## src/rtl/dp_ctrl_pkg.sv

```systemverilog
// rtl/dp_ctrl_pkg.sv - shared opcodes, register codes, field positions and FSM states for the control sequencer
package dp_ctrl_pkg;

    localparam logic [1:0] OP_NOP = 2'b00;
    localparam logic [1:0] OP_LDI = 2'b01;
    localparam logic [1:0] OP_MOV = 2'b10;
    localparam logic [1:0] OP_ADD = 2'b11;

    localparam logic [1:0] REG_R0 = 2'b00;
    localparam logic [1:0] REG_RA = 2'b01;
    localparam logic [1:0] REG_RB = 2'b10;
    localparam logic [1:0] REG_RZ = 2'b11;

    localparam int INSTR_W = 8;
    localparam int FIELD_W = 2;
    localparam int OP_MSB  = 7;
    localparam int DST_MSB = 5;
    localparam int SRC_MSB = 3;

    typedef enum logic [2:0] {
        S_IDLE,
        S_DECODE,
        S_SETTLE,
        S_T1,
        S_T2,
        S_FIN
    } state_t;

    // A self-move is meaningless and RZ cannot be both the adder target and the final destination.
    function automatic logic is_illegal(input logic [1:0] op, input logic [1:0] dst,
                                        input logic [1:0] src);
        return ((op == OP_MOV) && (src == dst)) || ((op == OP_ADD) && (dst == REG_RZ));
    endfunction

endpackage

```

## src/rtl/dp_reg_decode.sv

```systemverilog
// rtl/dp_reg_decode.sv - 2-bit register code plus enable to four one-hot register strobes
module dp_reg_decode
    import dp_ctrl_pkg::*;
(
    input  logic       en,
    input  logic [1:0] code,
    output logic       r0,
    output logic       ra,
    output logic       rb,
    output logic       rz
);

    assign r0 = en && (code == REG_R0);
    assign ra = en && (code == REG_RA);
    assign rb = en && (code == REG_RB);
    assign rz = en && (code == REG_RZ);

endmodule

```

## src/rtl/dp_control_sequencer.sv

```systemverilog
// rtl/dp_control_sequencer.sv - sequences one instruction at a time over T-states into bus selects and load enables
module dp_control_sequencer
    import dp_ctrl_pkg::*;
#(
    parameter int SETTLE_CYCLES = 0,
    parameter int CNT_W         = 8
) (
    input  logic               clock,
    input  logic               clear,
    input  logic               instr_valid,
    output logic               instr_ready,
    input  logic [7:0]         instr,
    output logic               busy,
    output logic               done,
    output logic               illegal,
    output logic [CNT_W-1:0]   retired_count,
    output logic               RZout,
    output logic               RAout,
    output logic               RBout,
    output logic               R0out,
    output logic               RAin,
    output logic               RBin,
    output logic               RZin,
    output logic               R0in
);

    localparam logic [1:0] SETTLE_LAST = (SETTLE_CYCLES > 0) ? 2'(SETTLE_CYCLES - 1) : 2'd0;

    state_t               state;
    state_t               state_nxt;
    logic [INSTR_W-1:0]   instr_q;
    logic [1:0]           settle_cnt;
    logic [FIELD_W-1:0]   op;
    logic [FIELD_W-1:0]   dst;
    logic [FIELD_W-1:0]   src;
    logic                 bad;
    logic                 out_en;
    logic [1:0]           out_code;
    logic                 in_en;
    logic [1:0]           in_code;
    logic                 unused_low_bits;

    assign op  = instr_q[OP_MSB  -: FIELD_W];
    assign dst = instr_q[DST_MSB -: FIELD_W];
    assign src = instr_q[SRC_MSB -: FIELD_W];
    assign bad = is_illegal(op, dst, src);
    assign unused_low_bits = ^instr_q[1:0];

    always_ff @(posedge clock or negedge clear) begin
        if (!clear) begin
            state         <= S_IDLE;
            instr_q       <= '0;
            settle_cnt    <= '0;
            retired_count <= '0;
        end else begin
            state <= state_nxt;
            if ((state == S_IDLE) && instr_valid) begin
                instr_q <= instr;
            end
            settle_cnt <= (state == S_SETTLE) ? settle_cnt + 2'd1 : 2'd0;
            if (state == S_FIN) begin
                retired_count <= retired_count + CNT_W'(1);
            end
        end
    end

    // Strobes decode only the state register and the latched word, so they are glitch-free Moore outputs.
    always_comb begin
        state_nxt = state;
        out_en    = 1'b0;
        out_code  = REG_R0;
        in_en     = 1'b0;
        in_code   = REG_R0;
        case (state)
            S_IDLE: begin
                if (instr_valid) begin
                    state_nxt = S_DECODE;
                end
            end
            S_DECODE: begin
                if (bad) begin
                    state_nxt = S_FIN;
                end else if (SETTLE_CYCLES > 0) begin
                    state_nxt = S_SETTLE;
                end else begin
                    state_nxt = S_T1;
                end
            end
            S_SETTLE: begin
                if (settle_cnt == SETTLE_LAST) begin
                    state_nxt = S_T1;
                end
            end
            S_T1: begin
                case (op)
                    OP_LDI: begin
                        in_en   = 1'b1;
                        in_code = REG_RA;
                    end
                    OP_MOV: begin
                        out_en   = 1'b1;
                        out_code = src;
                        in_en    = 1'b1;
                        in_code  = dst;
                    end
                    OP_ADD: begin
                        out_en   = 1'b1;
                        out_code = src;
                        in_en    = 1'b1;
                        in_code  = REG_RZ;
                    end
                    default: begin
                    end
                endcase
                state_nxt = (op == OP_ADD) ? S_T2 : S_FIN;
            end
            S_T2: begin
                out_en    = 1'b1;
                out_code  = REG_RZ;
                in_en     = 1'b1;
                in_code   = dst;
                state_nxt = S_FIN;
            end
            S_FIN: begin
                state_nxt = S_IDLE;
            end
            default: begin
                state_nxt = S_IDLE;
            end
        endcase
    end

    assign instr_ready = (state == S_IDLE);
    assign busy        = (state != S_IDLE);
    assign done        = (state == S_FIN);
    assign illegal     = done && bad;

    dp_reg_decode u_out_sel (
        .en   (out_en),
        .code (out_code),
        .r0   (R0out),
        .ra   (RAout),
        .rb   (RBout),
        .rz   (RZout)
    );

    dp_reg_decode u_in_sel (
        .en   (in_en),
        .code (in_code),
        .r0   (R0in),
        .ra   (RAin),
        .rb   (RBin),
        .rz   (RZin)
    );

endmodule

```

## config.mk

```make
export PLATFORM = asap7
export DESIGN_NAME = dp_control_sequencer
export DESIGN_NICKNAME = d
export VERILOG_FILES = /design/src/rtl/dp_ctrl_pkg.sv /design/src/rtl/dp_reg_decode.sv /design/src/rtl/dp_control_sequencer.sv
export SDC_FILE = /design/constraint.sdc
export NUM_CORES = 1
export LEC_CHECK = 0
export ABC_AREA = 1
export BUFFER_PORTS_ARGS = -buffer_cell BUFx2_ASAP7_75t_R
export CELL_PAD_IN_SITES_DETAIL_PLACEMENT = 0
export CELL_PAD_IN_SITES_GLOBAL_PLACEMENT = 1
export CORE_ASPECT_RATIO = 1.4
export CORE_UTILIZATION = 38
export CORNER = TC
export DETAILED_ROUTE_END_ITERATION = 6
export PLACE_DENSITY_LB_ADDON = 0.1
export SLEW_MARGIN = 20
export SYNTH_ARGS = -nofsm -noshare
export SYNTH_HDL_FRONTEND = slang
export SYNTH_SLANG_ARGS = --single-unit
```

## constraint.sdc

```tcl
# times in ps, capacitances in fF
create_clock -name clock -period 280 [get_ports clock]
set_input_delay 56 -clock clock [delete_from_list [all_inputs] [get_ports clock]]
set_output_delay 56 -clock clock [all_outputs]
set_load 10 [all_outputs]
```

# --- After elaboration in Yosys (flattened, before gate mapping) ---
# Cells that the tools add are included.
classes:
  add_sub_neg: 2
  n_mul: 0
  n_div: 0
  order_cmp: 0
  n_eq_ne: 18
  shift: 0
  mux: 14
  bitwise: 0
  n_reduce_logical: 21
ops:
  columns: ["op", "count"]
  rows:
  - ["3-bit one-hot mux with 5 select lines", 1]
  - ["2-bit equality test, second input constant", 7]
  - ["1-bit logical AND", 12]
  - ["3-bit 2-to-1 mux", 3]
  - ["8-bit by 1-bit adder with 8-bit output, second input constant", 1]
  - ["2-bit one-hot mux with 2 select lines", 2]
  - ["2-bit by 1-bit equality test with 1-bit output, second input constant", 3]
  - ["3-bit by 2-bit equality test with 1-bit output, second input constant", 2]
  - ["3-bit equality test, second input constant", 2]
  - ["2-bit zero test", 3]
  - ["2-bit one-hot mux with 3 select lines", 1]
  - ["2-bit 2-to-1 mux", 2]
  - ["1-bit one-hot mux with 2 select lines", 2]
  - ["3-bit by 1-bit equality test with 1-bit output, second input constant", 1]
  - ["3-bit zero test", 1]
  - ["1-bit 2-to-1 mux", 3]
  - ["3-bit nonzero test", 1]
  - ["3-bit OR reduction", 1]
  - ["2-bit by 1-bit adder with 2-bit output, second input constant", 1]
  - ["2-bit equality test", 1]
  - ["2-bit by 1-bit inequality test with 1-bit output, second input constant", 1]
  - ["2-bit inequality test, second input constant", 1]
  - ["2-bit AND reduction", 1]
  - ["2-bit OR reduction", 1]
  - ["1-bit logical OR", 1]
totals:
  ff_bits: 21
  latch_bits: 0
  mem_bits_rw: 0
  rom_bits: 0
  in_bits: 11
  output_inout_bits: 20
  elab_cells: 59
  memories: 0

# --- Logic depth before layout (Yosys ltp) ---
# Gate-level depths: netlist of run 1.
logic_depth:
  ltp_word: 6
  depth_mapped: 6

# --- Cells and area by module ---
# From an unflattened synthesis of run 1, not the netlist that was laid out.
hier_totals:
  cells_unflattened: 122
  hier_area_um2: 17.481
modules_own_cells:
  columns: ["module", "instances", "cells_each", "area_each_um2"]
  rows:
  - ["dp_control_sequencer", 1, 108, 15.965]
  - ["dp_reg_decode", 2, 7, 0.758]

# --- Worst setup path before layout of run 1 ---
# No wires, ideal clock.
synth_path:
  path_kind: "register to output"
  from: "register state[0]"
  to: "output R0in"
  t_arrival_ps: 252.2
  required_time_ps: 224.0
  setup_slack_ps: -28.2
  path_stages_with_launch: 6
  n_path_buf: 0
  cell_sequence: "DFFASRHQNx1 > NAND2x1 > NOR2x1 > AO21x2 > AOI21x1 > AND3x1"
synth_between:
  elab_chain_len: 4
  elab_cells_between_ends: 6
synth_lines:
  columns: ["item", "line", "text"]
  rows:
  - ["start: declaration", "dp_control_sequencer.sv:29", "state_t state;"]
  - ["start signal: assignment", "dp_control_sequencer.sv:56", "state <= state_nxt;"]
  - ["3-bit equality test or 3-bit by 2-bit equality test with 1-bit output (tied branches)", "dp_control_sequencer.sv:74", "case (state)"]
  - ["2-bit one-hot mux with 2 select lines", "dp_control_sequencer.sv:74", null]
  - ["2-bit zero test", "dp_reg_decode.sv:13", "assign r0 = en && (code == REG_R0);"]
  - ["1-bit logical AND (*)", "dp_reg_decode.sv:13", null]
  - ["end: declaration", "dp_control_sequencer.sv:24", "output logic R0in"]
# Every way passes the cells marked *; elsewhere a longest branch is shown, timed or not.

# --- Worst setup path in the final report of run 1 ---
layout_path:
  from: "register state[1]"
  to: "output RAin"
layout_between:
  elab_chain_len: 4
  elab_cells_between_ends: 6
layout_lines:
  columns: ["item", "line", "text"]
  rows:
  - ["3-bit equality test or 3-bit by 2-bit equality test with 1-bit output (tied branches)", "dp_control_sequencer.sv:74", null]
  - ["2-bit one-hot mux with 2 select lines", "dp_control_sequencer.sv:74", null]
  - ["2-bit by 1-bit equality test with 1-bit output", "dp_reg_decode.sv:14", "assign ra = en && (code == REG_RA);"]
  - ["1-bit logical AND (*)", "dp_reg_decode.sv:14", null]
  - ["end: declaration", "dp_control_sequencer.sv:21", "output logic RAin,"]
# Marked as above.

==> impl_metrics.env, run 1 <==
export IMPL_status="finished with violations"
export IMPL_violations="negative setup slack"
export IMPL_post_route_period_util_pct=123
export IMPL_first_global_vias=1345
export IMPL_tightest_slew_ps=84.5
export IMPL_clkPwrFrac_pct=6.9
export IMPL_endpoint_kind="output pin"
export IMPL_die_h_um=9.80
export IMPL_start_util_pct=39.7
export IMPL_overflow=0
export IMPL_tns_ps=-471
export IMPL_start_kind="flop"
export IMPL_finalPower_uw=563
export IMPL_cp_arrival_ps=288
export IMPL_avgSynthCellArea_sq_um=0.141
export IMPL_hold_path_class="in2async"
export IMPL_cts_htree_levels=1
export IMPL_grt_total_usage_pct=5.91
export IMPL_worst_slack_ps=-64.2
export IMPL_rows=28
export IMPL_clockRootBuffer="BUFx2"
export IMPL_peakVddDrop_mv=8.58
export IMPL_area_sequential_sq_um=7.20
export IMPL_power_frac_comb_pct=69.1
export IMPL_rr_startpoint="state[2]"
export IMPL_drt_vias_per_instance=4.98
export IMPL_ys_seq_area_share_pct=43.6
export IMPL_final_antenna_net_count=0
export IMPL_place_congestion=0.490
export IMPL_grt_pass1_wl_um=566
export IMPL_die_area_sq_um=74.2
export IMPL_rsz0062_at_grt="true"
export IMPL_hold_ws_ps=13.1
export IMPL_clk_pin_slew_ps=33
export IMPL_switchingPower_uw=258
export IMPL_die_w_um=7.57
export IMPL_drc_errors=0
export IMPL_vias=1249
export IMPL_p_int_uw=305
export IMPL_leakagePower_uw=0.0234
export IMPL_startpoint="state[1]"
export IMPL_syn_cell_area_sq_um=16.5
export IMPL_core_area_sq_um=41.6
export IMPL_ys_warn_count=1
export IMPL_slew_violations=0
export IMPL_critical_path_max_fanout=4
export IMPL_dr_pass1_iters=2
export IMPL_yosysUniqueCellTypes=29
export IMPL_p_seq_share_pct=24.0
export IMPL_drtIter0Drc=14
export IMPL_synth_seq_cells=19
export IMPL_period_minus_slack_ps=344
export IMPL_cts_tree="done"
export IMPL_antennaDiodeCount=0
export IMPL_m2_usage_pct=9.87
export IMPL_fin_util_pct=61.1
export IMPL_grt_use_m3_pct=14.4
export IMPL_hold_viol_final=0
export IMPL_multi_input_comb_area_sq_um=8.46
export IMPL_cap_viol_max_count=0
export IMPL_clk_latency_ps=46
export IMPL_ios=31
export IMPL_grt_max_degree=20
export IMPL_synth_top_area_share_pct=43.6
export IMPL_fmax_mhz=2910
export IMPL_routed_wl_um=332
export IMPL_cts_buffer_depth=2
export IMPL_p_sw_share_pct=45.8
export IMPL_synth_top_cells_by_area="DFFASRHQNx1 44%, NOR2x1 6.9%, INVx1 5.6%, XOR2x2 4.9%, AND3x1 4.8%"
export IMPL_port_buffers=28
export IMPL_dp_hpwl_um=258
export IMPL_fillers=258
export IMPL_setup_viol=11
export IMPL_busiest_layer="M3"
export IMPL_cts_sinks=19
export IMPL_syn_inst=117
export IMPL_layout_drive_gt1_share_pct=46.7
export IMPL_gr_usage_m4_pct=2.16
export IMPL_worstSetupPathType="reg2out"
export IMPL_nNetsFinal=207
export IMPL_skew_ps=3.97
export IMPL_drt_wirelength_per_cell_um=1.32
export IMPL_area_delta_synth_final_pct=54.1
export IMPL_slew_headroom_pct=73.6
export IMPL_p_per_area_nw_per_um2=22100
export IMPL_yosys_area_top_type="DFFASRHQNx1"
export IMPL_cts_buffers=3
export IMPL_crit_required_ps=224
==> routing by layer <==
layer | routed length [um] | part of all wire (%)
M4 | 21 | 6.3
M3 | 199 | 60
M7 | 0 | 0
M6 | 0 | 0
M5 | 7 | 2.1
M2 | 103 | 31
==> critical path, cell delays in order (launching register included) <==
cell	delay, ps
DFFASRHQNx1	75
NOR2x1	22
AND2x2	26
AO21x2	32
AOI21x1	24
INVx2	17
AND2x4	23
BUFx12f	19
==> power groups by stage <==
stage / Combinational, uW / Sequential (uW) / Clock, uW
final: 389 / 135 / 38.8
after global routing: 404 / 137 / 41.8
after CTS: 366 / 136 / 39.4
after detailed placement: 311 / 140 / 0
after global placement: 308 / 139 / 0
after floorplan: 235 / 143 / 0
==> metrics by stage <==
stage | setup slack (ps) | instance area (sq um) | cells
final | -64.2 | 25.5 | 251
after global routing | -74.3 | 25.5 | 251
after CTS | -68.5 | 24.7 | 247
after detailed placement | -23.0 | 22.4 | 233
after global placement | -21.1 | 22.4 | 233
after floorplan | -20.8 | 17.6 | 135
==> state kept, by name, summed over array words and instances, names as in the netlist <==
register       flops
retired_count      8
instr_q            6
state              3
settle_cnt         2
==> final timing paths <==
kind                                     to  slack (ps)  cells past startpoint
setup / recovery                       RAin         -64                      7
hold / removal                     state[1]          13                      1
setup reg to reg           retired_count[5]           8                      8
hold reg to reg            retired_count[1]          62                      1
max in group asynchronous        instr_q[5]         241                      1
min in group clock               instr_q[3]          28                      2
==> layout make-up <==
| cell class | count | area share (%) |
|---|---|---|
| Tie cell | 19 | 3.26 |
| Tap cell | 56 | 6.41 |
| Clock buffer | 4 | 1.15 |
| Timing Repair Buffer | 56 | 23.1 |
| Multi-Input combinational cell | 74 | 33.2 |
| Inverter | 23 | 4.52 |
| Sequential cell | 19 | 28.3 |
==> kinds of logic (layout without fill, tap and decap cells) <==
kind of cell              after synthesis  after routing  synth area share [%]
AOI/OAI and AO/OA                      21             21                  13.5
buffers and inverters                  24             83                  8.03
DFF                                    19             19                  43.6
and+or+nand+nor                        44             45                  26.7
xor gates and xnor gates                8              8                  7.86
other                                   1             19                 0.265
==> synth_stat cells <==
cell type     n
INVx1        21
AO21x1        8
TIEHIx1       1
INVx4         1
DFFASRHQNx1  19
AOI21x1       4
NOR3x1        1
INVx2         1
AO32x1        2
XNOR2x2       2
AND3x1        9
NAND2x1       8
AOI211x1      1
OAI21x1       2
NAND3x1       1
OA21x2        2
OA211x2       1
AND5x1        2
OR3x1         1
XOR2x1        1
AO21x2        1
NOR2x2        1
AND3x4        2
BUFx12f       1
XOR2x2        5
AND2x2        4
AND2x4        1
AND4x1        1
NOR2x1       13
==> placed cells by master, fill, tap and decap left out <==
master,instances
OAI21x1,2
XNOR2x2,2
NAND2x2,2
XOR2x2,5
AND4x2,1
NOR2x1,12
NOR2x2,3
AOI211x1,1
TIEHIx1,19
DFFASRHQNx1,19
INVx2,4
OR3x1,1
AND5x1,2
BUFx12f,3
AND3x4,3
AO21x2,1
BUFx2,20
NOR3x1,1
OA21x2,2
NAND2x1,6
XOR2x1,1
INVx1,17
AOI21x1,4
BUFx3,25
AND3x1,8
BUFx6f,12
AND2x2,3
OA211x2,1
INVx4,2
AO32x1,2
AO21x1,8
AND2x4,2
NAND3x1,1
==> repair_timing <==
item,in CTS,in global routing
pin swaps,4,7
setup buffers,11,5
cloned,1,0
endpoints found under the setup margin,12,12
hold buffers,0,0
resized for setup,40,8
Power figures use the tool's default switching activity.
==> inputs of run 2 (changes only) <==
- PLACE_DENSITY_LB_ADDON: 0.1 -> 0.3
==> impl_metrics.env, run 2 (synthesis gave the netlist of run 1 again) <==
export IMPL_endpoint_kind="output pin"
export IMPL_critical_path_max_fanout=4
export IMPL_die_w_um=7.57
export IMPL_cts_buffer_depth=2
export IMPL_place_congestion=0.498
export IMPL_rsz0062_at_grt="true"
export IMPL_vias=1227
export IMPL_ios=31
export IMPL_drt_vias_per_instance=5.03
export IMPL_skew_ps=3.60
export IMPL_tightest_slew_ps=84.5
export IMPL_cts_buffers=3
export IMPL_setup_viol=9
export IMPL_worst_slack_ps=-63.7
export IMPL_grt_max_degree=20
export IMPL_period_minus_slack_ps=344
export IMPL_final_antenna_net_count=0
export IMPL_hold_path_class="in2async"
export IMPL_post_route_period_util_pct=123
export IMPL_fillers=252
export IMPL_grt_total_usage_pct=5.45
export IMPL_die_area_sq_um=74.2
export IMPL_dr_pass1_iters=2
export IMPL_drtIter0Drc=4
export IMPL_die_h_um=9.80
export IMPL_path_cells="NAND2x1 > NOR2x1 > AO21x2 > AOI21x1 > INVx2 > AND2x4 > BUFx12f"
export IMPL_finalPower_uw=531
export IMPL_worstSetupPathType="reg2out"
export IMPL_slowest_stage="DFFASRHQNx1"
export IMPL_fmax_mhz=2910
export IMPL_crit_required_ps=224
export IMPL_clk_pin_slew_ps=31
export IMPL_critical_path_max_stage_delay_ps=76
export IMPL_drc_errors=0
export IMPL_startpoint="state[1]"
export IMPL_hold_ws_ps=15.6
export IMPL_cp_arrival_ps=288
export IMPL_rows=28
export IMPL_cap_viol_max_count=0
export IMPL_mostFrequentLayoutCell="BUFx3"
export IMPL_violations="negative setup slack"
export IMPL_leakagePower_uw=0.0216
export IMPL_start_kind="flop"
export IMPL_regMostFlops="retired_count"
export IMPL_core_area_sq_um=41.6
export IMPL_slew_violations=0
export IMPL_hold_viol_final=0
export IMPL_grt_pass1_wl_um=527
export IMPL_clk_latency_ps=45
export IMPL_overflow=0
export IMPL_start_util_pct=39.7
export IMPL_port_buffers=28
export IMPL_first_global_vias=1275
export IMPL_dp_cells=233
export IMPL_rr_startpoint="state[2]"
export IMPL_cts_tree="done"
export IMPL_area_sequential_sq_um=7.20
export IMPL_area_delta_synth_final_pct=48.1
export IMPL_drt_wirelength_per_cell_um=1.27
export IMPL_pre_cts_ws_ps=-22.4
export IMPL_final_cell_mix="22 x BUFx3, 20 x BUFx2, 19 x DFFASRHQNx1, 19 x TIEHIx1, 18 x INVx1"
export IMPL_cts_sinks=19
export IMPL_antennaDiodeCount=0
export IMPL_slew_headroom_pct=73.6
export IMPL_dp_hpwl_um=253
export IMPL_largest_register_ffs=8
export IMPL_top_regs="retired_count: 8 flops, instr_q: 6 flops, state: 3 flops"
export IMPL_routed_wl_um=309
export IMPL_status="finished with violations"
export IMPL_clockRootBuffer="BUFx2"
export IMPL_layout_cells_non_filler=244
export IMPL_layout_drive_gt1_share_pct=44.1
export IMPL_multi_input_comb_area_sq_um=8.31
export IMPL_p_per_area_nw_per_um2=21700
export IMPL_peakVddDrop_mv=8.54
export IMPL_cts_htree_levels=1
export IMPL_nNetsFinal=200
[run 2: changes by cell type in the layout (fill, tap and decap cells not counted)]
cell / previous run / this run
BUFx12f: 3 / 2
INVx1: 17 / 18
NOR2x1: 12 / 11
INVx2: 4 / 3
BUFx3: 25 / 22
INVx3: 0 / 1
NAND2x2: 2 / 1
BUFx6f: 12 / 10
NAND2x1: 6 / 7
INVx4: 2 / 1
[run 2: final cells by class]
| class | instances | area share (%) |
|---|---|---|
| Timing Repair Buffer | 50 | 20.7 |
| Inverter | 23 | 4.59 |
| Multi-Input combinational cell | 73 | 34.0 |
| Tap cell | 56 | 6.67 |
| Clock buffer | 4 | 1.19 |
| Tie cell | 19 | 3.40 |
| Sequential cell | 19 | 29.4 |
[run 2: metal layers]
metal | global-route usage, % | share of wire, % | vias to the layer above | routed length, um
M7 | 0 | 0 | - | 0
M6 | 0 | 0 | 0 | 0
M5 | 1.91 | 3.2 | 0 | 10
M4 | 2.49 | 9.1 | 15 | 28
M3 | 12.6 | 57 | 57 | 177
M2 | 9.25 | 30 | 660 | 93
M1 | - | - | 495 | -
[run 2: timing repair]
item	4_1_cts	5_1_grt
setup endpoints to repair	12	12
resized for setup	39	3
setup buffers	6	2
hold buffers	0	0
pin swaps	4	2
[run 2: worst paths after layout]
check,end,slack (ps),cells after the start
worst min register to register,retired_count[1],61,1
max in group asynchronous,retired_count[2],242,1
worst max-delay path,RAin,-64,7
worst min-delay path,retired_count[7],16,1
min in group clock,instr_q[3],28,2
worst max register to register,retired_count[5],16,7
[run 2: critical path: cells and delay by family (launching register included)]
| family | cells | cell delay (ps) |
|---|---|---|
| flops | 1 | 76 |
| compound gates | 2 | 60 |
| buf+inv | 2 | 36 |
| simple gates | 3 | 68 |
[run 2: where the power goes]
part	switching (uW)	internal, uW
combinational	198	159
clock	23.3	14.6
sequential	26.6	110
total	247	284
[run 2: through the flow]
step                      TNS (ps)  instance area [sq um]  util (%)
after global routing          -573                   24.5      58.8
final                         -460                   24.5      58.8
after global placement        -128                   22.4      53.7
after detailed placement      -140                   22.4      53.7
after CTS                     -487                   24.2      58.1
after floorplan               -114                   17.6         -
==> inputs of run 3 (changes only) <==
- CORE_UTILIZATION: 38 -> 39
- CTS_BUF_LIST: not set -> BUFx4_ASAP7_75t_R
==> impl_metrics.env, run 3 (synthesis gave the netlist of run 1 again) <==
export IMPL_drtIter0Drc=7
export IMPL_cts_sinks=19
export IMPL_largest_register_ffs=8
export IMPL_ctsHoldBuffers=0
export IMPL_clockRootBuffer="BUFx4"
export IMPL_fin_util_pct=60.1
export IMPL_finalPower_uw=549
export IMPL_path_buf_inv=2
export IMPL_path_cells="NAND2x1 > NOR2x1 > AO21x2 > AOI21x1 > INVx2 > AND2x4 > BUFx12f"
export IMPL_skew_ps=2.35
export IMPL_drc_errors=0
export IMPL_cts_buffer_depth=2
export IMPL_rsz0062_at_grt="true"
export IMPL_layout_drive_gt1_share_pct=44.4
export IMPL_nNetsFinal=201
export IMPL_p_seq_share_pct=24.7
export IMPL_die_area_sq_um=72.8
export IMPL_die_h_um=9.70
export IMPL_rows=28
export IMPL_final_cell_mix="23 x BUFx3, 19 x DFFASRHQNx1, 19 x TIEHIx1, 18 x INVx1, 16 x BUFx2"
export IMPL_period_minus_slack_ps=346
export IMPL_design_area_sq_um=24.8
export IMPL_cts_tree="done"
export IMPL_power_frac_comb_pct=66.3
export IMPL_slew_headroom_pct=74.3
export IMPL_worstSetupPathType="reg2out"
export IMPL_cap_viol_max_count=0
export IMPL_dp_hpwl_um=249
export IMPL_grt_pass1_wl_um=581
export IMPL_drt_vias_per_instance=5.03
export IMPL_grt_max_degree=20
export IMPL_routed_wl_um=325
export IMPL_p_sw_share_pct=45.6
export IMPL_first_global_vias=1327
export IMPL_area_delta_synth_final_pct=50.0
export IMPL_switchingPower_uw=251
export IMPL_vias=1232
export IMPL_die_w_um=7.50
export IMPL_clk_latency_ps=51
export IMPL_crit_required_ps=224
export IMPL_overflow=0
export IMPL_setup_viol=10
export IMPL_hold_path_class="in2async"
export IMPL_tightest_slew_ps=82.3
export IMPL_cp_arrival_ps=290
export IMPL_critPathTopFamily="flip-flops"
export IMPL_p_int_uw=299
export IMPL_fmax_mhz=2890
export IMPL_cts_htree_levels=1
export IMPL_critical_path_max_fanout=4
export IMPL_hold_ws_ps=12.1
export IMPL_clkPwrFrac_pct=9.1
export IMPL_mostFrequentLayoutCell="BUFx3"
export IMPL_hold_viol_final=0
export IMPL_start_util_pct=40.1
export IMPL_dr_pass1_iters=2
export IMPL_leakagePower_uw=0.0224
export IMPL_slowest_stage="DFFASRHQNx1"
export IMPL_peakVddDrop_mv=7.23
export IMPL_p_per_area_nw_per_um2=22200
export IMPL_place_congestion=0.493
export IMPL_port_buffers=28
export IMPL_antennaDiodeCount=0
export IMPL_core_area_sq_um=41.2
export IMPL_tns_ps=-496
export IMPL_critical_path_max_stage_delay_ps=75
export IMPL_regMostFlops="retired_count"
export IMPL_endpoint_kind="output pin"
export IMPL_clk_pin_slew_ps=21
export IMPL_grt_total_usage_pct=6.02
export IMPL_ios=31
export IMPL_post_route_period_util_pct=124
export IMPL_worst_slack_ps=-66.4
export IMPL_slew_violations=0
export IMPL_top_regs="retired_count: 8 flops, instr_q: 6 flops, state: 3 flops"
export IMPL_start_kind="flop"
export IMPL_cts_buffers=3
export IMPL_postPlaceCellArea_sq_um=22.2
export IMPL_final_antenna_net_count=0
export IMPL_violations="negative setup slack"
export IMPL_status="finished with violations"
export IMPL_drt_wirelength_per_cell_um=1.33
==> run 3: changes by cell type in the layout (fill, tap and decap cells not counted) <==
| cell | previous run | this run |
|---|---|---|
| BUFx4 | 0 | 4 |
| BUFx6f | 10 | 9 |
| BUFx2 | 20 | 16 |
| BUFx3 | 22 | 23 |
| BUFx12f | 2 | 3 |
==> run 3: timing repair <==
action / CTS / global route
setup endpoints to repair: 12 / 12
setup buffers: 9 / 4
gates resized for setup: 42 / 1
pin swaps: 4 / 1
==> run 3: power groups by stage <==
stage | logic, uW | registers [uW] | clock network, uW
6_report | 364 | 135 | 49.8
5_1_grt | 378 | 138 | 54.5
4_1_cts | 356 | 136 | 51.2
3_5_place_dp | 305 | 140 | 0
3_3_place_gp | 303 | 139 | 0
2_1_floorplan | 235 | 143 | 0
==> run 3: worst paths after layout <==
path                                   from                to  slack (ps)  cells after the start
max                                state[0]              RAin         -66                      7
max in group asynchronous             clear        instr_q[5]         248                      1
max reg2reg                        state[2]  retired_count[5]          15                      7
min reg2reg                retired_count[1]  retired_count[1]          63                      1
min in group clock                 instr[3]        instr_q[3]          25                      2
min                                   clear  retired_count[7]          12                      1
==> run 3: worst reg2reg max path: cells and delay by family, from the launching register on <==
| family | cells | stage delay (ps) |
|---|---|---|
| flops | 1 | 73 |
| buf+inv | 3 | 69 |
| simple gates | 3 | 85 |
| xor+xnor | 1 | 21 |
==> run 3: cell type report <==
class	count	area (sq um)
Sequential cell	19	7.20
Multi-Input combinational cell	73	8.31
Clock buffer	4	0.408
Fill cell	256	16.4
Tap cell	56	1.63
Timing Repair Buffer	51	5.28
Inverter	23	1.12
Tie cell	19	0.831
==> run 3: stage by stage <==
step	setup WS [ps]	std cells
final	-66.4	245
after global routing	-75.9	245
after CTS	-66.3	242
after detailed placement	-21.7	231
after global placement	-20.3	231
after floorplan	-20.8	135
==> run 3: routing by layer <==
layer  part of all wire, %  wire length [um]  up-vias  GRT usage (%)
M7                       0                 0        -              0
M6                       0                 0        0              0
M5                     4.0                13        0           2.11
M4                     7.7                25       17           2.23
M3                      58               188       64           14.2
M2                      30                98      654           10.3
M1                       -                 -      497              -
